===== config.mk =====
export PLATFORM = asap7
export DESIGN_NAME = lsu_ctrl
export DESIGN_NICKNAME = d
export VERILOG_FILES = /design/src/rtl/lsu_ctrl.sv
export SDC_FILE = /design/constraint.sdc
export NUM_CORES = 1
export LEC_CHECK = 0
export BUFFER_PORTS_ARGS = -buffer_cell BUFx3_ASAP7_75t_R
export CAP_MARGIN = 20
export CORE_ASPECT_RATIO = 1.75
export CORE_MARGIN = 1
export CORE_UTILIZATION = 54
export CORNER = BC
export DETAILED_ROUTE_END_ITERATION = 6
export GPL_TIMING_DRIVEN = 0
export PLACE_DENSITY = 0.89
export SYNTH_ARGS = -nofsm -noshare
export SYNTH_HDL_FRONTEND = slang
export SYNTH_SLANG_ARGS = --single-unit
export TNS_END_PERCENT = 10

===== constraint.sdc =====
# times in ps, capacitances in fF
create_clock -name clk -period 380 [get_ports clk]
set_input_delay 57 -clock clk [delete_from_list [all_inputs] [get_ports clk]]
set_output_delay 57 -clock clk [all_outputs]
set_load 1 [all_outputs]

===== src/rtl/lsu_ctrl.sv =====
// Load/store sequencer between the MEM stage and a variable-latency data memory:
// alignment/funct3 check, word-aligned request with byte enables, ack timeout.
//
// state  | meaning
// IDLE   | waiting for a MEM-stage request, req_ready high
// ACCESS | mem_req held from latched request, waiting for mem_ack or timeout
// RESP   | one-cycle rsp_valid with latched results, pipeline released

module lsu_ctrl #(
  parameter int DATA_WIDTH    = 32,
  parameter int ADDRESS_WIDTH = 32,
  parameter int TIMEOUT       = 16
) (
  input  logic                     clk,
  input  logic                     rst,
  input  logic                     req_valid,
  output logic                     req_ready,
  input  logic                     req_we,
  input  logic [2:0]               req_funct3,
  input  logic [ADDRESS_WIDTH-1:0] req_addr,
  input  logic [DATA_WIDTH-1:0]    req_wdata,
  output logic                     mem_req,
  output logic                     mem_we,
  output logic [ADDRESS_WIDTH-1:0] mem_addr,
  output logic [DATA_WIDTH-1:0]    mem_wdata,
  output logic [3:0]               mem_be,
  input  logic                     mem_ack,
  input  logic [DATA_WIDTH-1:0]    mem_rdata,
  output logic                     rsp_valid,
  output logic [DATA_WIDTH-1:0]    rsp_rword,
  output logic [2:0]               rsp_funct3,
  output logic [1:0]               rsp_offset,
  output logic                     rsp_err,
  output logic                     stall
);

  localparam int CW = $clog2(TIMEOUT);

  typedef enum logic [1:0] {IDLE, ACCESS, RESP} state_t;

  state_t                   state;
  logic [CW-1:0]            cnt;
  logic                     we_q;
  logic [2:0]               f3_q;
  logic [ADDRESS_WIDTH-1:0] addr_q;
  logic [DATA_WIDTH-1:0]    wdata_q;
  logic [DATA_WIDTH-1:0]    rword_q;
  logic                     err_q;
  logic                     bad_op;
  logic                     misal;

  // Stores only allow b/h/w; loads reject 011, 110, 111.
  always_comb begin
    if (req_we) bad_op = req_funct3[2] | (req_funct3[1:0] == 2'b11);
    else        bad_op = (req_funct3[1:0] == 2'b11) | (req_funct3[2:1] == 2'b11);
    misal = ((req_funct3[1:0] == 2'b01) & req_addr[0]) |
            ((req_funct3[1:0] == 2'b10) & (req_addr[1:0] != 2'b00));
  end

  always_ff @(posedge clk) begin
    if (rst) begin
      state   <= IDLE;
      cnt     <= '0;
      we_q    <= 1'b0;
      f3_q    <= 3'b000;
      addr_q  <= '0;
      wdata_q <= '0;
      rword_q <= '0;
      err_q   <= 1'b0;
    end else begin
      case (state)
        IDLE: begin
          if (req_valid) begin
            we_q    <= req_we;
            f3_q    <= req_funct3;
            addr_q  <= req_addr;
            wdata_q <= req_wdata;
            if (bad_op | misal) begin
              rword_q <= '0;
              err_q   <= 1'b1;
              state   <= RESP;
            end else begin
              cnt   <= '0;
              state <= ACCESS;
            end
          end
        end
        ACCESS: begin
          if (mem_ack) begin
            rword_q <= we_q ? '0 : mem_rdata;
            err_q   <= 1'b0;
            state   <= RESP;
          end else if (cnt == CW'(TIMEOUT - 1)) begin
            rword_q <= '0;
            err_q   <= 1'b1;
            state   <= RESP;
          end else begin
            cnt <= cnt + 1'b1;
          end
        end
        RESP:    state <= IDLE;
        default: state <= IDLE;
      endcase
    end
  end

  // Lane replication lets the memory pick bytes by mem_be alone.
  always_comb begin
    mem_wdata = wdata_q;
    mem_be    = 4'b0000;
    case (f3_q[1:0])
      2'b00:   mem_wdata = {(DATA_WIDTH/8){wdata_q[7:0]}};
      2'b01:   mem_wdata = {(DATA_WIDTH/16){wdata_q[15:0]}};
      default: mem_wdata = wdata_q;
    endcase
    if (state == ACCESS) begin
      if (!we_q) begin
        mem_be = 4'b1111;
      end else begin
        case (f3_q[1:0])
          2'b00:   mem_be = 4'b0001 << addr_q[1:0];
          2'b01:   mem_be = addr_q[1] ? 4'b1100 : 4'b0011;
          default: mem_be = 4'b1111;
        endcase
      end
    end
  end

  assign req_ready  = ~rst & (state == IDLE);
  assign mem_req    = (state == ACCESS);
  assign mem_we     = mem_req & we_q;
  assign mem_addr   = {addr_q[ADDRESS_WIDTH-1:2], 2'b00};
  assign rsp_valid  = (state == RESP);
  assign rsp_err    = rsp_valid & err_q;
  assign rsp_rword  = rword_q;
  assign rsp_funct3 = f3_q;
  assign rsp_offset = addr_q[1:0];
  assign stall      = ~rst & (((state == IDLE) & req_valid) | (state == ACCESS));

endmodule

# Word-level counts from Yosys, hierarchy flattened
# Cells that the tools add are included.
[word_totals]
register_bits = 107
out_inout_bits = 111
wordCells = 72
[classes]
reduce_logical = 8
bitwise_logic = 13
muxes = 27
n_shift = 1
eq_ne = 14
add_sub_neg = 1
[ops]
columns = ["operator", "count"]
rows = [
  ["32-bit two-way mux", 5],
  ["32-bit one-hot mux with 2 select lines", 2],
  ["4-bit two-way mux", 7],
  ["4-bit one-hot mux with 2 select lines", 2],
  ["2-bit inequality test (second input constant)", 5],
  ["2-bit == test (second input constant)", 4],
  ["2-bit two-way mux", 4],
  ["1-bit bitwise AND", 7],
  ["2-bit by 1-bit == test with 1-bit output (second input constant)", 3],
  ["1-bit two-way mux", 5],
  ["1-bit bitwise OR", 5],
  ["5-bit AND reduction", 1],
  ["4-bit by 1-bit adder with 4-bit output (second input constant)", 1],
  ["4-bit == test (second input constant)", 1],
  ["2-bit zero test", 2],
  ["2-bit one-hot mux with 2 select lines", 1],
  ["2-bit AND reduction", 2],
  ["4-bit AND reduction", 1],
  ["2-bit nonzero test", 2],
  ["1-bit by 2-bit left shift with 4-bit output (first input constant)", 1],
  ["3-bit by 1-bit inequality test with 1-bit output (second input constant)", 1],
  ["1-bit one-hot mux with 2 select lines", 1],
  ["1-bit inverter", 1],
]

# Depth between registers and ports, before layout
# Gate-level depths: netlist (run 1).
[logic_depth]
depth_word = 7
ltp_mapped = 6
mapped_depth_nobuf = 5

# Least setup slack after synthesis (run 1)
# OpenSTA, ideal clock, no wires.
[synth_path]
path_type = "reg2out"
from = "register f3_q[0], in the netlist rsp_funct3[0]"
to = "output mem_wdata[24]"
required_time_ps = 323.0
stages_incl_launch_ff = 5
path_slack_ps = 172.6
t_arrival_ps = 150.4
path_cell_list = "DFFHQNx1 > INVx1 > BUFx2 > OA211x2 > AO21x1"
[synth_between]
elab_chain_len = 2
word_cells_on_any_way = 3
cone_classes = "1 x eq/ne; 1 x mux; 1 x reduce/logical"
[synth_lines]
columns = ["element", "line", "text"]
rows = [
  ["start, declared", "44", "logic [2:0] f3_q;"],
  ["start signal, assigned", "75", "f3_q <= req_funct3;"],
  ["2-bit by 1-bit == test with 1-bit output / 2-bit zero test (equally long branches)", "111", "case (f3_q[1:0])"],
  ["32-bit one-hot mux with 2 select lines (*)", "111", ""],
  ["end, declared", "25", "output logic [DATA_WIDTH-1:0] mem_wdata,"],
]
# Mark *: on every way between the ends. The rest lies on a longest branch, timed or not.

# Worst setup path after layout (run 1)
[layout_path]
from = "register f3_q[0], in the netlist rsp_funct3[0]"
to = "output mem_wdata[30]"
# The elaborated chain is that of the path after synthesis.

==> Flow_metrics.wiki, run 1 <==
{| class="wikitable"
! Metric !! Value
|-
| Result of the run || completed
|-
| Source of the worst register-to-register timing path || state[1]
|-
| Static leakage || 61.6 nW
|-
| Number of synthesized register bits || 107
|-
| Number of design-rule violations left by the first detailed-router iteration || 104
|-
| Crit. End Element || output port
|-
| Via count of the first global-routing pass || 5663
|-
| Initial core utilization || 55.4%
|-
| Wirelength per Cell || 1.99 um
|-
| TritonCTS clock tree || built
|-
| Input/output buffers || 211
|-
| Post-Layout Inst Area || 91.7 um2
|-
| Clock share of power || 25.5%
|-
| First drt pass iteration count || 4
|-
| Post-Synthesis Mean Instance Area || 0.130 um2
|-
| Endpoint arrival time on the critical path || 234 ps
|-
| Setup TNS after final layout || 0 ps
|-
| Combinational Power Share || 27.6%
|-
| Final Hold Fails || 0
|-
| Placer congestion estimate || 0.575
|-
| Cell type with the highest aggregate area in the netlist || DFFHQNx1
|-
| Kind of start point of the critical path || flip-flop
|-
| Cell area after synthesis || 68.1 um2
|-
| Proportion of synthesized chip area in sequential cells || 45.8%
|-
| Total Die Area || 177 um2
|-
| Area after DPL || 89.7 um2
|-
| First-pass GRT wire length || 2.70 mm
|-
| Half-perimeter wire length after detailed placement || 1.41 mm
|-
| Max Fclk || 3440 MHz
|-
| Core region area || 123 um2
|-
| Worst setup startpoint || rsp_funct3[0]
|-
| Power per Cell Area || 11100 mW/mm2
|-
| GRT Resource Usage Total || 11.9%
|-
| Period utilization || 76.6%
|-
| Remaining Overflow, GRT || 0
|-
| Beginning of the worst hold path || mem_rdata[9]
|-
| Hold buffer count at cts || 0
|-
| Y dimension of the die || 16.9 um
|-
| Count of clock tree sinks || 107
|-
| Cell row count || 54
|-
| Area share of the largest cell type after synthesis || 45.8%
|-
| Setup repair bufs after CTS || 0
|-
| Clock slew at reported path FFs || 23 ps
|-
| Setup violations, final || 0
|-
| Cell types occupying the most area after synthesis || DFFHQNx1 (46%), OA211x2 (13%), OR2x2 (6.9%)
|-
| Most common cell after layout, fill and taps aside || BUFx3
|-
| Global routing's busiest layer || M3
|-
| TritonCTS buffer count || 9
|-
| Sw Share || 27.2%
|-
| Part of the total power dissipated in sequential elements || 46.9%
|-
| Pin count of the biggest net entering global routing || 18
|-
| Die Span X || 10.5 um
|-
| Shortest period the worst path allows || 291 ps
|-
| Classification of the worst-slack hold path || in2reg
|-
| Final clock skew || 3.03 ps
|-
| YS warnings || 1
|-
| Count of nets left with antenna violations after detail routing || 0
|-
| Required time at the endpoint of the critical path || 323 ps
|-
| Io pins || 215
|-
| Layout net count || 852
|-
| Critical path class || reg2out
|-
| Max transition margin || 77.6%
|-
| Number of vias in the routed layout || 5657
|-
| GRT M3 Usage || 27.2%
|-
| M2 usage in global routing || 21.0%
|-
| Post-Route WL || 1.71 mm
|-
| M4 Usage GRT || 4.65%
|-
| Max capacitance violation total || 0
|-
| Cell Int Power || 0.739 mW
|-
| Diode insertion count for antenna repair || 0
|-
| Worst-margin pin slew || 71.7 ps
|-
| Remaining DRCs || 0
|-
| Worst-path maximum fanout || 10
|-
| Max Slew Vio Count || 0
|-
| Peak supply drop || 3800 uV
|-
| Worst skew pair latency || 49 ps
|-
| Library cell used as clock root buffer || BUFx4
|-
| Number of H-tree levels || 3
|-
| Layout overhead on the synthesized area || 34.7%
|-
| Clock Tree Buf Depth || 2
|-
| Share of layout cells above drive strength 1 || 59.6%
|-
| Unrepaired setup endpoints after global routing || no
|-
| Most frequent cells in the layout || BUFx3 (219), DFFHQNx1 (107), INVx1 (90), OA211x2 (76), OR2x2 (54)
|-
| Library cells used by synthesis || 31
|-
| Switching pwr || 0.276 mW
|-
| Via density per instance || 6.57
|-
| # resized after CTS || 0
|-
| Cells after Synth || 525
|}
[metrics by stage]
stage	std cells	power (mW)	hold WS (ps)	utilization, %	setup slack, ps
5_1_grt	861	1.04	13.5	74.7	80.9
2_1_floorplan	526	0.661	37.1	-	173
3_5_place_dp	845	0.774	38.8	73.1	144
4_1_cts	861	1.02	15.4	74.7	88.6
3_3_place_gp	845	0.770	38.9	73.1	146
6_report	861	1.02	16.3	74.7	89.0
[metal layers]
metal / wire length, um / part of all wire [%]
M2: 530 / 31
M3: 884 / 52
M4: 190 / 11
M5: 105 / 6.1
M6: 0 / 0
M7: 0 / 0
[logic make-up (layout without fill, tap and decap cells)]
logic type / count (synthesis) / after routing / share of synthesized area [%]
AND/OR/NAND/NOR: 119 / 119 / 15.7
flip-flops: 107 / 107 / 45.8
other: 1 / 2 / 0.0643
buffers and inverters: 143 / 370 / 12.1
AO/OA/AOI/OAI: 155 / 155 / 26.3
[power groups by stage]
stage               logic, mW  clock network [mW]  registers (mW)
CTS                     0.281               0.261           0.477
detailed placement      0.281                   0           0.493
global placement        0.277                   0           0.493
global route            0.292               0.273           0.478
finish                  0.280               0.259           0.477
floorplan               0.169                   0           0.492
[sequential cells by signal, summed over array words and instances (netlist names)]
register    count
rsp_rword      32
we_q            1
wdata_q        32
err_q           1
cnt             4
state           2
rsp_funct3      3
addr_q         32
[Yosys cell counts, drive strengths merged]
cell / count
DFFHQN: 107
INV: 93
OA211: 76
OR2: 54
BUF: 50
NAND2: 43
AO32: 32
OA21: 21
AO21: 12
AOI21: 8
AND3: 6
AND2: 4
OR3: 3
OR4: 3
AND4: 2
AO221: 2
AOI211: 2
AOI221: 2
NOR2: 2
OR5: 2
TIELO: 1
[critical path, cell delays in order, from the launching register on]
cell	delay, ps
DFFHQNx1	54
INVx1	39
BUFx2	35
OA211x2	25
AO21x1	17
BUFx3	13
[final timing paths]
path                   endpoint  slack [ps]  depth (start not counted)
setup / recovery  mem_wdata[30]          89                          5
hold / removal     rsp_rword[9]          16                          2
setup reg to reg    wdata_q[22]         196                          6
hold reg to reg          cnt[3]          39                          1
[cell type report]
| class | instances | area (um2) |
|---|---|---|
| Tie cell | 2 | 0.0875 |
| Timing Repair Buffer | 211 | 18.5 |
| Sequential cell | 107 | 31.2 |
| Clock buffer | 13 | 1.66 |
| Clock inverter | 3 | 0.321 |
| Buffer | 50 | 4.10 |
| Inverter | 93 | 4.13 |
| Tap cell | 108 | 3.15 |
| Fill cell | 636 | 31.1 |
| Multi-Input combinational cell | 274 | 28.6 |
Power figures use the tool's default switching activity.
==> run 2, diff against run 1 <==
Settings changed: CORE_UTILIZATION 54 to 50, PLACE_DENSITY 0.89 to 0.84.
Clock period 380 ps to 295 ps, I/O delays scaled along.
==> Flow_metrics.wiki, run 2 (same netlist as run 1, synthesis figures left out) <==
{| class="wikitable"
! Metric !! Value
|-
| TritonCTS buffer count || 9 (unchanged)
|-
| Critical path class || reg2out (unchanged)
|-
| Die Span X || 10.8 um (was 10.5 um)
|-
| Shortest period the worst path allows || 280 ps
|-
| Required time at the endpoint of the critical path || 251 ps (was 323 ps)
|-
| Category of cells accounting for the largest share of critical-path delay || buffers and inverters (unchanged)
|-
| Result of the run || completed (unchanged)
|-
| Most frequent cells in the layout || BUFx3 (219), DFFHQNx1 (107), INVx1 (90), OA211x2 (76), OR2x2 (54) (unchanged)
|-
| Setup TNS after final layout || 0 ps (unchanged)
|-
| Post-Route WL || 1.72 mm (was 1.71 mm)
|-
| Via density per instance || 6.43 (was 6.57)
|-
| Layout net count || 852 (unchanged)
|-
| Overall power after layout || 1.32 mW (was 1.02 mW)
|-
| Peak supply drop || 4440 uV (was 3800 uV)
|-
| Most common cell after layout, fill and taps aside || BUFx3 (unchanged)
|-
| Crit. End Element || output port (unchanged)
|-
| Endpoint arrival time on the critical path || 235 ps (was 234 ps)
|-
| Remaining Overflow, GRT || 0 (unchanged)
|-
| Number of design-rule violations left by the first detailed-router iteration || 125 (was 104)
|-
| Max transition margin || 77.6% (about the same)
|-
| Count of nets left with antenna violations after detail routing || 0 (unchanged)
|-
| Number of H-tree levels || 3 (unchanged)
|-
| Kind of start point of the critical path || flip-flop (unchanged)
|-
| Static leakage || 61.7 nW (was 61.6 nW)
|-
| Diode insertion count for antenna repair || 0 (unchanged)
|-
| Count of buffer and inverter cells on the critical path || 3 (unchanged)
|-
| WL M4 || 229 um (was 190 um)
|-
| Max Fclk || 3580 MHz
|-
| Power per Cell Area || 14400 mW/mm2 (was 11100 mW/mm2)
|-
| Clock slew at reported path FFs || 23 ps (about the same)
|-
| CP peak stage delay || 54 ps (about the same)
|-
| # resized after CTS || 0 (unchanged)
|-
| Area of the multi-input gates || 28.6 um2 (unchanged)
|-
| Max Slew Vio Count || 0 (unchanged)
|-
| Setup repair bufs after CTS || 0 (unchanged)
|-
| GRT Resource Usage Total || 11.2% (was 11.9%)
|-
| Y dimension of the die || 17.4 um (was 16.9 um)
|-
| Io pins || 215 (unchanged)
|-
| Max capacitance violation total || 0 (unchanged)
|-
| Post-Route Hold Slack || 3.14 ps (was 16.3 ps)
|-
| Final clock skew || 3.37 ps (was 3.03 ps)
|-
| TritonCTS clock tree || built (unchanged)
|-
| Clock Tree Buf Depth || 2 (unchanged)
|-
| Worst path cell trace || INVx1 > BUFx2 > OA211x2 > AO21x1 > BUFx3 (unchanged)
|-
| Cell row count || 56 (was 54)
|-
| Fill cell instance count of the final layout || 688 (was 636)
|-
| Sequential Area || 31.2 um2 (unchanged)
|-
| First-pass GRT wire length || 2.66 mm (was 2.70 mm)
|-
| Share of layout cells above drive strength 1 || 59.6% (unchanged)
|-
| M3 routed WL || 889 um (was 884 um)
|-
| Classification of the worst-slack hold path || in2reg (unchanged)
|-
| Unrepaired setup endpoints after global routing || no (unchanged)
|-
| Half-perimeter wire length after detailed placement || 1.41 mm (about the same)
|-
| Worst-path maximum fanout || 10 (unchanged)
|-
| First drt pass iteration count || 3 (was 4)
|-
| Core region area || 132 um2 (was 123 um2)
|-
| Input/output buffers || 211 (unchanged)
|-
| Final Hold Fails || 0 (unchanged)
|-
| Remaining DRCs || 0 (unchanged)
|-
| Number of vias in the routed layout || 5561 (was 5657)
|-
| Count of clock tree sinks || 107 (unchanged)
|-
| Setup violations, final || 0 (unchanged)
|-
| Pin count of the biggest net entering global routing || 18 (unchanged)
|-
| Library cell used as clock root buffer || BUFx4 (unchanged)
|-
| Hold buffer count at cts || 0 (unchanged)
|-
| Initial core utilization || 51.5% (was 55.4%)
|-
| Placer congestion estimate || 0.564 (was 0.575)
|-
| Slowest-stage cell, CP || DFFHQNx1 (unchanged)
|-
| Wirelength per Cell || 1.99 um (about the same)
|-
| Via count of the first global-routing pass || 5515 (was 5663)
|-
| Worst-margin pin slew || 71.6 ps (was 71.7 ps)
|-
| M2 wire length || 514 um (was 530 um)
|-
| Total Die Area || 189 um2 (was 177 um2)
|-
| Worst skew pair latency || 49 ps (about the same)
|-
| Layout overhead on the synthesized area || 35.0% (was 34.7%)
|-
| Dpl cells || 849 (was 845)
|-
| Period utilization || 94.8%
|-
| Number of cells in the finished layout apart from fillers || 865 (was 861)
|}
[run 2: stage by stage]
step / area, um2 / util [%] / setup slack [ps]
after floorplan: 68.1 / - / 100
after global placement: 89.8 / 67.9 / 71.9
after detailed placement: 89.8 / 67.9 / 71.8
after CTS: 91.9 / 69.5 / 15.5
after global routing: 91.9 / 69.5 / 7.69
final: 91.9 / 69.5 / 15.4
[run 2: final cells by class]
cell class | count | share of cell area (%)
Multi-Input combinational cell | 274 | 31.1
Clock inverter | 3 | 0.349
Clock buffer | 13 | 1.89
Tie cell | 2 | 0.0952
Tap cell | 112 | 3.55
Sequential cell | 107 | 34.0
Inverter | 93 | 4.49
Timing Repair Buffer | 211 | 20.1
Buffer | 50 | 4.46
[run 2: worst paths after layout]
check	startpoint	end	slack, ps	cells past startpoint
setup / recovery	rsp_funct3[0]	mem_wdata[31]	15	5
hold / removal	mem_rdata[5]	rsp_rword[5]	3	2
setup reg to reg	state[1]	wdata_q[12]	112	6
hold reg to reg	cnt[3]	cnt[3]	40	1
[run 2: routing by layer]
layer	GRT usage (%)	vias up	part of all wire, %
M1	-	2208	-
M2	20.4	2867	30
M3	24.7	383	52
M4	4.71	103	13
M5	4.20	0	5.1
M6	0	0	0
M7	0	-	0
[run 2: power breakdown]
part,leakage [nW],internal (mW),total [mW],switching (mW)
Sequential,17.3,0.594,0.614,0.0198
Clock,1.72,0.159,0.347,0.188
Combinational,42.6,0.211,0.361,0.150
Total,61.7,0.964,1.32,0.358
==> run 3, diff against run 2 <==
Settings changed: CORE_ASPECT_RATIO 1.75 to 0.6, CORE_UTILIZATION 50 to 40, PLACE_DENSITY 0.84 to 0.7.
==> Flow_metrics.wiki, run 3 (same netlist as run 1, synthesis figures left out) <==
{| class="wikitable"
! Metric !! Value
|-
| Hold buffer count at cts || 0 (unchanged)
|-
| Remaining Overflow, GRT || 0 (unchanged)
|-
| Wirelength per Cell || 2.23 um (was 1.99 um)
|-
| Dpl cells || 811 (was 849)
|-
| Remaining DRCs || 0 (unchanged)
|-
| Post-Route WL || 1.84 mm (was 1.72 mm)
|-
| Input/output buffers || 211 (unchanged)
|-
| Worst skew pair latency || 49 ps (about the same)
|-
| Worst-margin pin slew || 71.4 ps (was 71.6 ps)
|-
| Total Die Area || 228 um2 (was 189 um2)
|-
| Worst-path maximum fanout || 10 (unchanged)
|-
| Critical path class || reg2out (unchanged)
|-
| Y dimension of the die || 12.1 um (was 17.4 um)
|-
| Number of design-rule violations left by the first detailed-router iteration || 137 (was 125)
|-
| Slowest-stage cell, CP || DFFHQNx1 (unchanged)
|-
| First drt pass iteration count || 4 (was 3)
|-
| Kind of start point of the critical path || flip-flop (unchanged)
|-
| Shortest period the worst path allows || 280 ps (about the same)
|-
| Most frequent cells in the layout || BUFx3 (219), DFFHQNx1 (107), INVx1 (90), OA211x2 (76), OR2x2 (54) (unchanged)
|-
| Result of the run || completed (unchanged)
|-
| Layout overhead on the synthesized area || 34.1% (was 35.0%)
|-
| TritonCTS clock tree || built (unchanged)
|-
| Number of cells in the finished layout apart from fillers || 827 (was 865)
|-
| Final clock skew || 3.64 ps (was 3.37 ps)
|-
| Cell row count || 37 (was 56)
|-
| Die Span X || 18.8 um (was 10.8 um)
|-
| First-pass GRT wire length || 2.85 mm (was 2.66 mm)
|-
| Worst path cell trace || INVx1 > BUFx2 > OA211x2 > AO21x1 > BUFx3 (unchanged)
|-
| Count of buffer and inverter cells on the critical path || 3 (unchanged)
|-
| TritonCTS buffer count || 9 (unchanged)
|-
| Power per Cell Area || 14600 mW/mm2 (was 14400 mW/mm2)
|-
| Max transition margin || 77.7% (was 77.6%)
|-
| Number of H-tree levels || 3 (unchanged)
|-
| Share of layout cells above drive strength 1 || 59.6% (unchanged)
|-
| Part of the total power dissipated in sequential elements || 45.9% (was 46.4%)
|-
| Placer congestion estimate || 0.583 (was 0.564)
|-
| Initial core utilization || 40.6% (was 51.5%)
|-
| Switching pwr || 0.370 mW (was 0.358 mW)
|-
| Half-perimeter wire length after detailed placement || 1.47 mm (was 1.41 mm)
|-
| Endpoint arrival time on the critical path || 236 ps (was 235 ps)
|-
| Count of nets left with antenna violations after detail routing || 0 (unchanged)
|-
| Setup repair bufs after CTS || 0 (unchanged)
|-
| Required time at the endpoint of the critical path || 251 ps (about the same)
|-
| Setup TNS after final layout || 0 ps (unchanged)
|-
| Period utilization || 94.9% (was 94.8%)
|-
| Cell Int Power || 0.967 mW (was 0.964 mW)
|-
| Clock share of power || 27.0% (was 26.3%)
|-
| Sw Share || 27.7% (was 27.1%)
|-
| Final Hold Fails || 0 (unchanged)
|-
| Crit. End Element || output port (unchanged)
|-
| Count of clock tree sinks || 107 (unchanged)
|-
| Unrepaired setup endpoints after global routing || no (unchanged)
|-
| Static leakage || 61.7 nW (about the same)
|-
| Most common cell after layout, fill and taps aside || BUFx3 (unchanged)
|-
| Setup violations, final || 0 (unchanged)
|-
| # resized after CTS || 0 (unchanged)
|-
| Clock slew at reported path FFs || 25 ps (was 23 ps)
|-
| Core region area || 168 um2 (was 132 um2)
|-
| Max Fclk || 3570 MHz (was 3580 MHz)
|-
| Max capacitance violation total || 0 (unchanged)
|-
| Layout net count || 852 (unchanged)
|-
| Io pins || 215 (unchanged)
|-
| Number of vias in the routed layout || 5794 (was 5561)
|-
| Pin count of the biggest net entering global routing || 19 (was 18)
|-
| Combinational Power Share || 27.1% (was 27.3%)
|-
| Category of cells accounting for the largest share of critical-path delay || buffers and inverters (unchanged)
|-
| Clock Tree Buf Depth || 2 (unchanged)
|-
| Classification of the worst-slack hold path || in2reg (unchanged)
|-
| Peak supply drop || 4070 uV (was 4440 uV)
|-
| Library cell used as clock root buffer || BUFx4 (unchanged)
|-
| Max Slew Vio Count || 0 (unchanged)
|-
| Diode insertion count for antenna repair || 0 (unchanged)
|-
| GRT Resource Usage Total || 9.68% (was 11.2%)
|-
| CP peak stage delay || 54 ps (about the same)
|-
| Via density per instance || 7.01 (was 6.43)
|-
| Via count of the first global-routing pass || 5588 (was 5515)
|}
[run 3: cell count changes in the layout (fill, tap and decap cells not counted), sizes merged]
cell     previous run  this run
CKINVDC             0         2
INV                96        95
BUF               274       273
[run 3: power by group through the flow]
stage	logic, mW	clock network (mW)	registers (mW)
6_report	0.362	0.361	0.614
3_3_place_gp	0.360	0	0.635
2_1_floorplan	0.218	0	0.633
5_1_grt	0.378	0.378	0.616
3_5_place_dp	0.363	0	0.635
4_1_cts	0.364	0.364	0.614
[run 3: metal layers]
metal / GRT usage [%] / vias up / wire (um)
M7: 0 / - / 0
M1: - / 2208 / -
M4: 5.96 / 115 / 265
M6: 0 / 0 / 0
M5: 3.42 / 0 / 98
M2: 22.3 / 3034 / 741
M3: 16.4 / 437 / 737
[run 3: layout make-up]
cell class,count,area [um2]
plain buffers,50,4.10
clock buffers,12,1.71
clock inverters,4,0.846
fillers,891,76.5
inverters,93,4.13
multi-input cells,274,28.6
flip-flops and latches,107,31.2
well taps,74,2.16
tie cells,2,0.0875
repair buffers,211,18.5
[run 3: per-stage QoR]
step	utilization (%)	power, mW	area [um2]	worst slack (ps)	hold WS, ps
floorplan	-	0.851	68.1	100	37.1
global placement	52.9	0.995	88.7	71.3	39.1
detailed placement	52.9	0.998	88.7	69.8	40.0
CTS	54.4	1.34	91.3	12.4	1.44
global route	54.4	1.37	91.3	5.08	0.235
finish	54.4	1.34	91.3	15.0	1.97
[run 3: final timing paths]
kind	from	to	slack, ps	cells past startpoint
setup / recovery	rsp_funct3[0]	mem_wdata[31]	15	5
hold / removal	mem_rdata[6]	rsp_rword[6]	2	2
setup reg to reg	state[1]	wdata_q[17]	113	6
hold reg to reg	err_q	err_q	42	1
